<file path="src/rtl/hist_decomp_pkg.sv">
// Shared types and helpers for the N-stream histogram decompressor.
package hist_decomp_pkg;

  typedef enum logic [1:0] {IDLE, RUN, DRAIN} state_t;

  localparam int MAX_BINS = 16;

  function automatic int num_bins(input int num_streams);
    return 1 << num_streams;
  endfunction

  // A sum of 2^ns values of cnt_w bits needs ns extra bits to never overflow.
  function automatic int sum_width(input int cnt_w, input int num_streams);
    return cnt_w + num_streams;
  endfunction

  // First set bit of nz at or after position first, wrapping modulo nbins.
  function automatic int select_bin(input logic [MAX_BINS-1:0] nz, input int first,
                                    input int nbins);
    int   idx;
    int   result;
    logic found;
    result = 0;
    found  = 1'b0;
    for (int i = 0; i < MAX_BINS; i++) begin
      idx = (first + i) % nbins;
      if (!found && i < nbins && nz[idx]) begin
        result = idx;
        found  = 1'b1;
      end
    end
    return result;
  endfunction

endpackage

</file>
<file path="src/rtl/lfsr_galois.sv">
// Right-shifting Galois LFSR; load (reseed) wins over step.
module lfsr_galois #(
  parameter int                LFSR_W    = 16,
  parameter logic [LFSR_W-1:0] LFSR_TAPS = 16'hB400,
  parameter logic [LFSR_W-1:0] LFSR_SEED = 16'hACE1
) (
  input  logic              clk,
  input  logic              rst_n,
  input  logic              load,
  input  logic              step,
  output logic [LFSR_W-1:0] q
);

  always_ff @(posedge clk or negedge rst_n) begin
    if (!rst_n) begin
      q <= LFSR_SEED;
    end else if (load) begin
      q <= LFSR_SEED;
    end else if (step) begin
      q <= q[0] ? ((q >> 1) ^ LFSR_TAPS) : (q >> 1);
    end
  end

endmodule

</file>
<file path="src/rtl/hist_decompressor_nch.sv">
// Rebuilds NUM_STREAMS correlated unary bitstreams from a joint histogram,
// emitting one joint symbol per accepted beat in LFSR-shuffled order.
module hist_decompressor_nch
  import hist_decomp_pkg::*;
#(
  parameter int                NUM_STREAMS   = 2,
  parameter int                STREAM_LENGTH = 128,
  parameter int                CNT_W         = $clog2(STREAM_LENGTH + 1),
  parameter int                LFSR_W        = 16,
  parameter logic [LFSR_W-1:0] LFSR_TAPS     = 16'hB400,
  parameter logic [LFSR_W-1:0] LFSR_SEED     = 16'hACE1
) (
  input  logic                                  clk,
  input  logic                                  rst_n,
  input  logic                                  start,
  input  logic [num_bins(NUM_STREAMS)*CNT_W-1:0] counts,
  output logic                                  busy,
  output logic                                  err,
  output logic [NUM_STREAMS-1:0]                out_bits,
  output logic                                  out_valid,
  input  logic                                  out_ready,
  output logic                                  done
);

  localparam int NUM_BINS = num_bins(NUM_STREAMS);
  localparam int SUM_W    = sum_width(CNT_W, NUM_STREAMS);

  state_t                   state;
  logic [CNT_W-1:0]         cnt [NUM_BINS];
  logic [CNT_W-1:0]         remaining;
  logic [SUM_W-1:0]         sum;
  logic [MAX_BINS-1:0]      nz;
  logic [NUM_STREAMS-1:0]   sel_idx;
  logic [LFSR_W-1:0]        lfsr_q;
  logic                     slot_free;
  logic                     sum_ok;
  logic                     lfsr_load;
  logic                     lfsr_step;

  always_comb begin
    sum = '0;
    nz  = '0;
    for (int b = 0; b < NUM_BINS; b++) begin
      sum   = sum + SUM_W'(counts[b*CNT_W +: CNT_W]);
      nz[b] = (cnt[b] != '0);
    end
  end

  // Scan starts at the LFSR's low bits; modulo NUM_BINS keeps only those bits.
  assign sel_idx   = NUM_STREAMS'(select_bin(nz, int'(lfsr_q), NUM_BINS));
  assign sum_ok    = (sum == SUM_W'(STREAM_LENGTH));
  assign slot_free = !out_valid || out_ready;
  assign lfsr_load = (state == IDLE) && start && sum_ok;
  assign lfsr_step = (state == RUN) && slot_free;
  assign busy      = (state != IDLE);

  lfsr_galois #(
    .LFSR_W    (LFSR_W),
    .LFSR_TAPS (LFSR_TAPS),
    .LFSR_SEED (LFSR_SEED)
  ) u_lfsr (
    .clk   (clk),
    .rst_n (rst_n),
    .load  (lfsr_load),
    .step  (lfsr_step),
    .q     (lfsr_q)
  );

  always_ff @(posedge clk or negedge rst_n) begin
    if (!rst_n) begin
      state     <= IDLE;
      remaining <= '0;
      out_bits  <= '0;
      out_valid <= 1'b0;
      err       <= 1'b0;
      done      <= 1'b0;
      for (int b = 0; b < NUM_BINS; b++) cnt[b] <= '0;
    end else begin
      err  <= 1'b0;
      done <= 1'b0;
      case (state)
        IDLE: begin
          if (start) begin
            if (sum_ok) begin
              for (int b = 0; b < NUM_BINS; b++) cnt[b] <= counts[b*CNT_W +: CNT_W];
              remaining <= CNT_W'(STREAM_LENGTH);
              state     <= RUN;
            end else begin
              err <= 1'b1;
            end
          end
        end
        RUN: begin
          if (slot_free) begin
            out_bits     <= sel_idx;
            out_valid    <= 1'b1;
            cnt[sel_idx] <= cnt[sel_idx] - CNT_W'(1);
            remaining    <= remaining - CNT_W'(1);
            if (remaining == CNT_W'(1)) state <= DRAIN;
          end
        end
        DRAIN: begin
          if (out_valid && out_ready) begin
            out_valid <= 1'b0;
            done      <= 1'b1;
            state     <= IDLE;
          end
        end
        default: state <= IDLE;
      endcase
    end
  end

endmodule

</file>
<file path="config.mk">
export PLATFORM = asap7
export DESIGN_NAME = hist_decompressor_nch
export DESIGN_NICKNAME = d
export VERILOG_FILES = /design/src/rtl/hist_decomp_pkg.sv /design/src/rtl/lfsr_galois.sv /design/src/rtl/hist_decompressor_nch.sv
export SDC_FILE = /design/constraint.sdc
export NUM_CORES = 1
export LEC_CHECK = 0
export BUFFER_PORTS_ARGS = -buffer_cell BUFx2_ASAP7_75t_R
export CORE_ASPECT_RATIO = 1.4
export CORE_MARGIN = 3
export CORE_UTILIZATION = 35
export CORNER = TC
export CTS_BUF_LIST = BUFx4_ASAP7_75t_R BUFx8_ASAP7_75t_R
export CTS_CLUSTER_DIAMETER = 25
export DETAILED_ROUTE_END_ITERATION = 10
export SYNTH_ARGS = -nofsm -noshare
export SYNTH_HDL_FRONTEND = slang
export SYNTH_SLANG_ARGS = --single-unit
export TNS_END_PERCENT = 50
</file>
<file path="constraint.sdc">
# times in ps, capacitances in fF
create_clock -name clk -period 1810 [get_ports clk]
set_clock_uncertainty 15 [all_clocks]
set_input_delay 181 -clock clk [delete_from_list [all_inputs] [get_ports clk]]
set_output_delay 181 -clock clk [all_outputs]
set_load 10 [all_outputs]
</file>
==> results of run 1 <==
registers in the layout, indices dropped and copies added, names as in the netlist:
signal and flops:
cnt 32, done 1, err 1, out_bits 2, out_valid 1, remaining 8, state 2, u_lfsr.q 16
cell type report:
cell class / count / area share, %
sequential: 63 / 31.35
timing repair buffer: 44 / 4.268
inverter: 48 / 2.756
tap: 120 / 4.593
tie: 63 / 3.617
multi-input combinational: 329 / 51.27
clock inverter: 6 / 0.7081
clock buffer: 10 / 1.435
per-layer routing:
| layer | GRT usage [%] | part of all wire (%) | vias to the layer above |
|---|---|---|---|
| M1 | - | - | 1741 |
| M2 | 9.148 | 31 | 2827 |
| M3 | 11.41 | 55 | 255 |
| M4 | 1.604 | 8.3 | 47 |
| M5 | 1.873 | 5.3 | 2 |
| M6 | 0 | 0 | 2 |
| M7 | 0 | 0 | - |
kinds of logic (layout without fill, tap and decap cells):
logic type | count (synthesis) | in the layout | share of synthesized area (%)
XOR/XNOR | 22 | 22 | 5.224
AND/OR/NAND/NOR | 141 | 141 | 19.91
buffers and inverters | 77 | 108 | 7.514
adder cells (fa/ha/maj) | 21 | 21 | 5.759
AO/OA/AOI/OAI | 145 | 145 | 26.46
other | 1 | 63 | 0.06423
flip-flops | 63 | 63 | 35.07
worst paths after layout:
kind / endpoint
worst max-delay path: cnt[18]
max in group asynchronous: u_lfsr.q[0]
min in group asynchronous: err
worst max register to register: cnt[21]
worst min register to register: cnt[23]
worst min-delay path: cnt[23]
cells in the final DEF (no fill, tap or decap), types with 3 or more instances in the layout:
| master | synthesis | final |
|---|---|---|
| AOI21x1 | 23 | 23 |
| DFFASRHQNx1 | 63 | 63 |
| AO21x1 | 27 | 27 |
| MAJx2 | 5 | 5 |
| BUFx3 | 5 | 3 |
| NAND3x1 | 3 | 3 |
| OA211x2 | 16 | 16 |
| AO221x1 | 8 | 8 |
| XOR2x2 | 5 | 5 |
| OR3x1 | 4 | 4 |
| AOI211x1 | 4 | 4 |
| AND2x2 | 29 | 29 |
| AND4x2 | 8 | 8 |
| OA21x2 | 34 | 34 |
| OR4x1 | 4 | 4 |
| AND3x1 | 15 | 15 |
| NAND2x1 | 51 | 51 |
| INVx1 | 48 | 48 |
| AND4x1 | 18 | 18 |
| TIEHIx1 | 1 | 63 |
| INVx3 | 0 | 3 |
| AO22x1 | 12 | 12 |
| BUFx4 | 1 | 9 |
| XNOR2x2 | 15 | 15 |
| BUFx2 | 14 | 41 |
| FAx1 | 16 | 16 |
| AOI221x1 | 14 | 14 |
metrics by stage:
step | hold WS (ps) | util [%] | setup WS [ps] | instances | area, µm²
CTS | 49.56 | 40.13 | 1031 | 683 | 76.18
global placement | 51.70 | 39.27 | 969.7 | 667 | 74.55
floorplan | 43.31 | - | 1067 | 532 | 70.82
detailed placement | 50.44 | 39.27 | 963.0 | 667 | 74.55
global route | 52.65 | 40.13 | 1004 | 683 | 76.18
finish | 48.57 | 40.13 | 1018 | 683 | 76.18
cells in the mapped netlist (all sizes together) (15+ instances only):
library cell	number	area (µm²)
DFFASRHQN	63	23.88
NAND2	51	4.461
INV	48	2.100
OA21	34	3.470
AND2	30	2.712
BUF	29	3.018
AO21	27	2.362
AND4	26	2.770
AOI21	23	2.683
XNOR2	17	2.756
FA	16	3.266
OA211	16	1.866
AND3	15	1.312
critical path, stage by stage:
cell      delay, ps
BUFx2            21
FAx1             58
FAx1             89
AND3x1           38
FAx1             38
MAJx2            42
MAJx2            26
XNOR2x2          35
AND4x1           20
AND5x1           29
NAND3x1          18
BUFx3            48
AO21x1           89
AOI221x1         47
AOI21x1          23
==> flow_summary.json, run 1 <==
{
  "status": "completed",
  "synth_cell_type_count": 42,
  "vias_per_cell": 7.136,
  "synth-main-ff-cell": "DFFASRHQNx1",
  "drt.antenna.violating_nets": 0,
  "hold_class": "flip-flop to flip-flop",
  "start_util_pct": 35.88,
  "setup_viol": 0,
  "min_path_cells": 1,
  "dr_wl_m4_um": 140,
  "finalSetupTns_ps": 0,
  "path_clk_slew_ps": 22,
  "cts_buffers": 9,
  "synth_warnings": 1,
  "cts_root_buffer": "BUFx4",
  "place_congestion": 0.5712,
  "cp_data_required_time_ps": 1836,
  "netlist_instances": 470,
  "die_area_um2": 400.3,
  "worst_hold_startpoint": "cnt[23]",
  "port_buffers": 41,
  "grt_max_degree": 36,
  "clk_latency_ps": 63,
  "path_class": "input port to flip-flop",
  "grt_usage_pct": 4.987,
  "synth.avg_cell_area_um2": 0.1449,
  "ctsHtreeMaxLevel": 3,
  "wl_m2_um": 519,
  "final_nets": 610,
  "wl_m3_um": 928,
  "drc": 0,
  "cts_sinks": 63,
  "crit_arrival_ps": 817,
  "grt_pass1_wl_mm": 2.549,
  "ys_ff_latch": 63,
  "die_x_um": 17.79,
  "fillers": 957,
  "grt_pass1_vias": 4588,
  "synthArstFlopShare_pct": 100.0,
  "max_slew_margin_pct": 22.88,
  "rsz0062_at_grt": "no",
  "cts_max_path_buffers": 2,
  "vias": 4874,
  "cp-end-kind": "flip-flop",
  "multi_input_area_um2": 39.06,
  "ys_seq_area_share_pct": 35.07,
  "crit_start": "counts[9]",
  "post_cts_resized": 0,
  "die-height_um": 22.51,
  "drv_cap": 0,
  "fp.coreArea_um2": 189.8,
  "totalWireLength_mm": 1.677,
  "start_kind": "input port",
  "worst-r2r-cell-count": 10,
  "cts_tree": "built",
  "pin_count": 42,
  "drtIter0Drc": 127,
  "rows": 60,
  "worstPathMaxFanout": 31,
  "rrSetupSlack_ps": 1262,
  "dr.pass1.iters": 4,
  "hold_buffers": 0,
  "timing.final.crit_period_ps": 791.6,
  "drv_slew": 0,
  "num_antenna_cells": 0,
  "drive_gt1_share_pct": 32.33,
  "postCtsSetupRepairBufs": 0,
  "hold_violations": 0,
  "period_share_pct": 43.74,
  "wl_per_cell_um": 2.455,
  "timing.rr.start": "cnt[5]",
  "hpwl_mm": 1.310,
  "ff_latch_area_um2": 23.88,
  "fmax_mhz": 1263,
  "tightest_slew_ps": 246.8,
  "grt_remaining_overflow": 0,
  "syn_area_um2": 68.10,
  "syn_to_final_growth_pct": 11.86
}
Power of run 1 is left out: the tool's default activity adds up to more than one toggle a clock period on the data nets, which glitch-free logic cannot reach.
==> run 2, diff against run 1 <==
ABC_AREA = 1   (was not set)
clock period = 680 ps   (was 1810 ps; I/O delays follow)
==> run 2 against run 1 <==
Flip-flop and latch count unchanged. First-iteration DRC count decreased by 3.1%. Non-clock buffer count increased by 10. Largest cell class unchanged. Critical endpoint unchanged. Synthesized area increased by 4.5%. Final area increased by 6.6%. Critical path depth increased by 2. Sequential share of layout area decreased by 2.0 points. Setup slack got worse by 940 ps. Die area increased by 3.1%.
==> flow_summary.json, run 2 <==
{
  "grt_remaining_overflow": 0,
  "start_util_pct": 36.06,
  "pin_count": 42,
  "cts_tree": "built",
  "ctsHtreeMaxLevel": 3,
  "crit_arrival_ps": 628,
  "vias": 5035,
  "ys_ff_latch": 63,
  "grt_max_degree": 51,
  "path_common_cell": "FAx1",
  "worstPathMaxFanout": 13,
  "top_regs": "cnt: 32 flops, u_lfsr.q: 16 flops, remaining: 8 flops",
  "path_cells": "BUFx2, FAx1, FAx1, AND3x1, FAx1, AND3x1, OA21x2, NAND2x1, AO21x1, OR4x1, OR3x1, NOR2x1, NOR2x1, AO21x1, BUFx6f, NAND2x1, OA21x2",
  "synthTopCellsByArea": "DFFASRHQNx1, AOI21x1, NAND2x1",
  "cp-end-kind": "flip-flop",
  "final_cell_mix": "INVx1, DFFASRHQNx1, TIEHIx1",
  "synth-main-ff-cell": "DFFASRHQNx1",
  "grt_pass1_vias": 4773,
  "path_clk_slew_ps": 22,
  "drv_slew": 0,
  "crit_path_max_incr_delay_ps": 75,
  "yosys.cell_count.top_type": "INVx1",
  "crit_buf_inv": 2,
  "syn_to_final_growth_pct": 14.11,
  "grt_pass1_wl_mm": 2.622,
  "synth.largest_area_cell": "DFFASRHQNx1",
  "fp.coreArea_um2": 197.4,
  "largest_reg_flops": 32,
  "grt_usage_pct": 5.019,
  "max_slew_margin_pct": 46.85,
  "drt.antenna.violating_nets": 0,
  "period_share_pct": 87.83,
  "synth.avg_cell_area_um2": 0.1318,
  "path_class": "input port to flip-flop",
  "fmax_mhz": 1674,
  "vias_per_cell": 6.514,
  "die_area_um2": 412.9,
  "synth_warnings": 1,
  "synthArstFlopShare_pct": 100.0,
  "drive_gt1_share_pct": 23.66,
  "drtIter0Drc": 123,
  "die_x_um": 18.05,
  "mostFrequentLayoutCell": "INVx1",
  "finalSetupTns_ps": 0,
  "rr_endpoint": "cnt[31]",
  "rrSetupSlack_ps": 117,
  "worst-r2r-cell-count": 16,
  "cp_data_required_time_ps": 711,
  "synth_cell_type_count": 38,
  "die-height_um": 22.87,
  "drv_cap": 0,
  "netlist_top_cells_count": "INVx1, DFFASRHQNx1, NAND2x1",
  "netlist_instances": 540,
  "rows": 61,
  "status": "completed",
  "timing.rr.start": "u_lfsr.q[0]",
  "fillers": 1012,
  "synth.top_cell.area_share_pct": 33.54,
  "start_kind": "input port",
  "critPathTopFamily": "simple AND/OR/NAND/NOR gates",
  "finalNonFillerCells": 773,
  "crit_slowest_cell": "FAx1",
  "port_buffers": 41,
  "rsz0062_at_grt": "no",
  "ff_latch_area_um2": 23.88,
  "cts_max_path_buffers": 2,
  "dr.pass1.iters": 4,
  "drc": 0,
  "cts_sinks": 63,
  "top_register": "cnt",
  "hold_class": "input port to asynchronous set/reset pin",
  "num_antenna_cells": 0,
  "post-place-cells": 756,
  "tightest_slew_ps": 170.1,
  "setup_viol": 0,
  "cts_buffers": 9,
  "post_cts_resized": 0,
  "ys_seq_area_share_pct": 33.54,
  "final_nets": 698,
  "place_congestion": 0.5859,
  "totalWireLength_mm": 1.678,
  "syn_area_um2": 71.19,
  "timing.final.crit_period_ps": 597.2,
  "hpwl_mm": 1.372,
  "clk_latency_ps": 64,
  "cts_root_buffer": "BUFx4",
  "multi_input_area_um2": 41.77,
  "wl_per_cell_um": 2.171,
  "hold_violations": 0
}
-- run 2: cell types whose count changed after synthesis, moves of 13 or more --
cell / before / now
AND4x1: 18 / 1
AO21x1: 27 / 43
INVx1: 48 / 72
OA211x2: 16 / 2
AOI221x1: 14 / 1
NOR2x1: 2 / 47
AOI21x1: 23 / 47
OAI21x1: 1 / 33
-- run 2: worst max-delay path by stage --
stage | startpoint | end | slack (ps) | cells after the start
2_1_floorplan | counts[1] | cnt[21] | 48 | 18
3_3_place_gp | counts[1] | cnt[22] | 23 | 17
3_5_place_dp | counts[1] | remaining[4] | 15 | 18
4_1_cts | counts[1] | cnt[18] | 84 | 17
5_1_grt | counts[1] | cnt[19] | 60 | 17
6_report | counts[1] | cnt[18] | 83 | 17
-- run 2: per-stage QoR --
stage | hold slack (ps) | util, % | cell area, µm² | setup WS, ps
2_1_floorplan | 26.33 | - | 73.91 | 48.03
5_1_grt | 4.047 | 41.15 | 81.24 | 59.68
3_5_place_dp | 41.77 | 40.33 | 79.64 | 15.23
3_3_place_gp | 40.01 | 40.33 | 79.64 | 22.50
6_report | 6.095 | 41.15 | 81.24 | 82.79
4_1_cts | 8.180 | 41.15 | 81.24 | 83.53
-- run 2: layout make-up --
| class | count | area share [%] |
|---|---|---|
| timing repair buffer | 54 | 5.133 |
| clock inverter | 5 | 0.5025 |
| tie | 63 | 3.392 |
| multi-input combinational | 376 | 51.42 |
| clock buffer | 11 | 1.382 |
| sequential | 63 | 29.40 |
| tap | 122 | 4.379 |
| inverter | 79 | 4.397 |
-- run 2: what timing repair did --
| item | 4_1_cts | 5_1_grt |
|---|---|---|
| endpoints found under the hold margin | 13 | 0 |
| endpoints found under the setup margin | 0 | 0 |
| setup buffers | 0 | 0 |
| hold buffers | 1 | 0 |
-- run 2: cells by family after synthesis --
family / count (synthesis) / synth area share (%)
compound gates: 181 / 28.34
other cells: 1 / 0.06144
xor+xnor: 12 / 2.703
buf+inv: 100 / 7.721
simple gates: 167 / 23.04
flops: 63 / 33.54
fa+ha+maj: 16 / 4.587
-- run 2: routing by layer --
layer / wire length [µm] / GRT usage (%)
M7: 0 / 0
M6: 0 / 0
M5: 56 / 1.740
M4: 135 / 1.777
M3: 912 / 10.93
M2: 574 / 9.814
Power of run 2 is left out for the same reason.
==> run 3, diff against run 2 <==
CORE_UTILIZATION = 25   (was 35)
==> run 3 against run 2 <==
Cell count is 3.5% higher. Utilization fell by 12 points. Die area increased by 27%.
==> flow_summary.json, run 3 (synthesized netlist as in run 2, its figures left out) <==
{
  "cts_root_buffer": "BUFx4",
  "drv_slew": 0,
  "wl_per_cell_um": 2.114,
  "grt_usage_pct": 3.888,
  "post_cts_resized": 0,
  "drtIter0Drc": 72,
  "drv_cap": 0,
  "max_slew_margin_pct": 49.69,
  "cts_sinks": 63,
  "hpwl_mm": 1.403,
  "drc": 0,
  "cts_buffers": 9,
  "vias": 4960,
  "setup_viol": 0,
  "worstPathMaxFanout": 6,
  "grt_pass1_wl_mm": 2.556,
  "grt_pass1_vias": 4505,
  "pin_count": 42,
  "path_class": "input port to flip-flop",
  "drive_gt1_share_pct": 24.01,
  "clk_latency_ps": 63,
  "ctsHtreeMaxLevel": 3,
  "fmax_mhz": 1641,
  "cp-end-kind": "flip-flop",
  "grt_remaining_overflow": 0,
  "finalSetupTns_ps": 0,
  "final_cell_mix": "INVx1, DFFASRHQNx1, TIEHIx1",
  "tightest_slew_ps": 161.0,
  "start_kind": "input port",
  "die_area_um2": 526.1,
  "top_register": "cnt",
  "final_nets": 702,
  "timing.final.crit_period_ps": 609.4,
  "status": "completed",
  "mostFrequentLayoutCell": "INVx1",
  "start_util_pct": 25.43,
  "hold_violations": 0,
  "fp.coreArea_um2": 279.9,
  "postCtsSetupRepairBufs": 0,
  "cts_tree": "built",
  "grt_max_degree": 39,
  "num_antenna_cells": 0,
  "die-height_um": 25.97,
  "rsz0062_at_grt": "no",
  "hold_buffers": 0,
  "path_clk_slew_ps": 23,
  "top_regs": "cnt: 32 flops, u_lfsr.q: 16 flops, remaining: 8 flops",
  "die_x_um": 20.26,
  "period_share_pct": 89.62,
  "rows": 73,
  "syn_to_final_growth_pct": 15.83,
  "dr.pass1.iters": 4,
  "drt.antenna.violating_nets": 0,
  "vias_per_cell": 6.200,
  "largest_reg_flops": 32,
  "crit_arrival_ps": 640,
  "cts_max_path_buffers": 2,
  "hold_class": "input port to asynchronous set/reset pin",
  "port_buffers": 41,
  "place_congestion": 0.5656,
  "cp_data_required_time_ps": 710,
  "totalWireLength_mm": 1.691
}
run 3: cell count changes in the layout (fill, tap and decap cells not counted), sizes merged:
cell / previous run / this run
BUF: 65 / 69
INV: 84 / 83
run 3: final cells by class:
| type | count | area, µm² |
|---|---|---|
| Clock buffer | 11 | 1.196 |
| Clock inverter | 4 | 0.2624 |
| Fill cell | 1344 | 197.5 |
| Inverter | 79 | 3.572 |
| Multi-Input combinational cell | 376 | 41.77 |
| Sequential cell | 63 | 23.88 |
| Tap cell | 146 | 4.257 |
| Tie cell | 63 | 2.756 |
| Timing Repair Buffer | 58 | 4.768 |
run 3: worst max-delay path, stage by stage:
cell	delay [ps]
BUFx2	21
FAx1	48
BUFx3	27
FAx1	60
AND3x1	43
FAx1	52
AND3x1	29
OA21x2	23
NAND2x1	9
AO21x1	22
OR4x1	35
OR3x1	34
NOR2x1	19
NOR2x1	30
INVx1	28
NAND2x1	21
NOR2x1	25
XOR2x2	33
NOR2x1	10
run 3: routing by layer:
layer  track usage, %  vias to the layer above  routed length (µm)
M7                  0                        -                   0
M6                  0                        0                   0
M5              1.155                        0                  37
M4              1.476                       29                 159
M3              8.390                      221                 912
M2              7.738                     2809                 581
M1                  -                     1901                   -
run 3: worst paths after layout:
kind | endpoint | slack, ps | cells after the start | startpoint
hold reg to reg | u_lfsr.q[12] | 41 | 1 | u_lfsr.q[12]
hold / removal | remaining[2] | 4 | 1 | rst_n
min in group clk | cnt[15] | 13 | 3 | counts[23]
setup / recovery | remaining[4] | 71 | 19 | counts[9]
max in group asynchronous | u_lfsr.q[11] | 493 | 2 | rst_n
setup reg to reg | cnt[6] | 123 | 16 | u_lfsr.q[0]
run 3: per-stage QoR:
stage / std cells / setup slack [ps] / utilization [%] / instance area, µm² / hold WS (ps)
after detailed placement: 785 / 5.285 / 28.94 / 81.01 / 41.23
final: 800 / 70.58 / 29.46 / 82.46 / 4.274
after global routing: 800 / 50.96 / 29.46 / 82.46 / 4.785
after global placement: 785 / 14.79 / 28.94 / 81.01 / 40.75
after CTS: 800 / 71.46 / 29.46 / 82.46 / 6.116
after floorplan: 602 / 48.03 / - / 73.91 / 26.33
Power of run 3 is left out for the same reason.
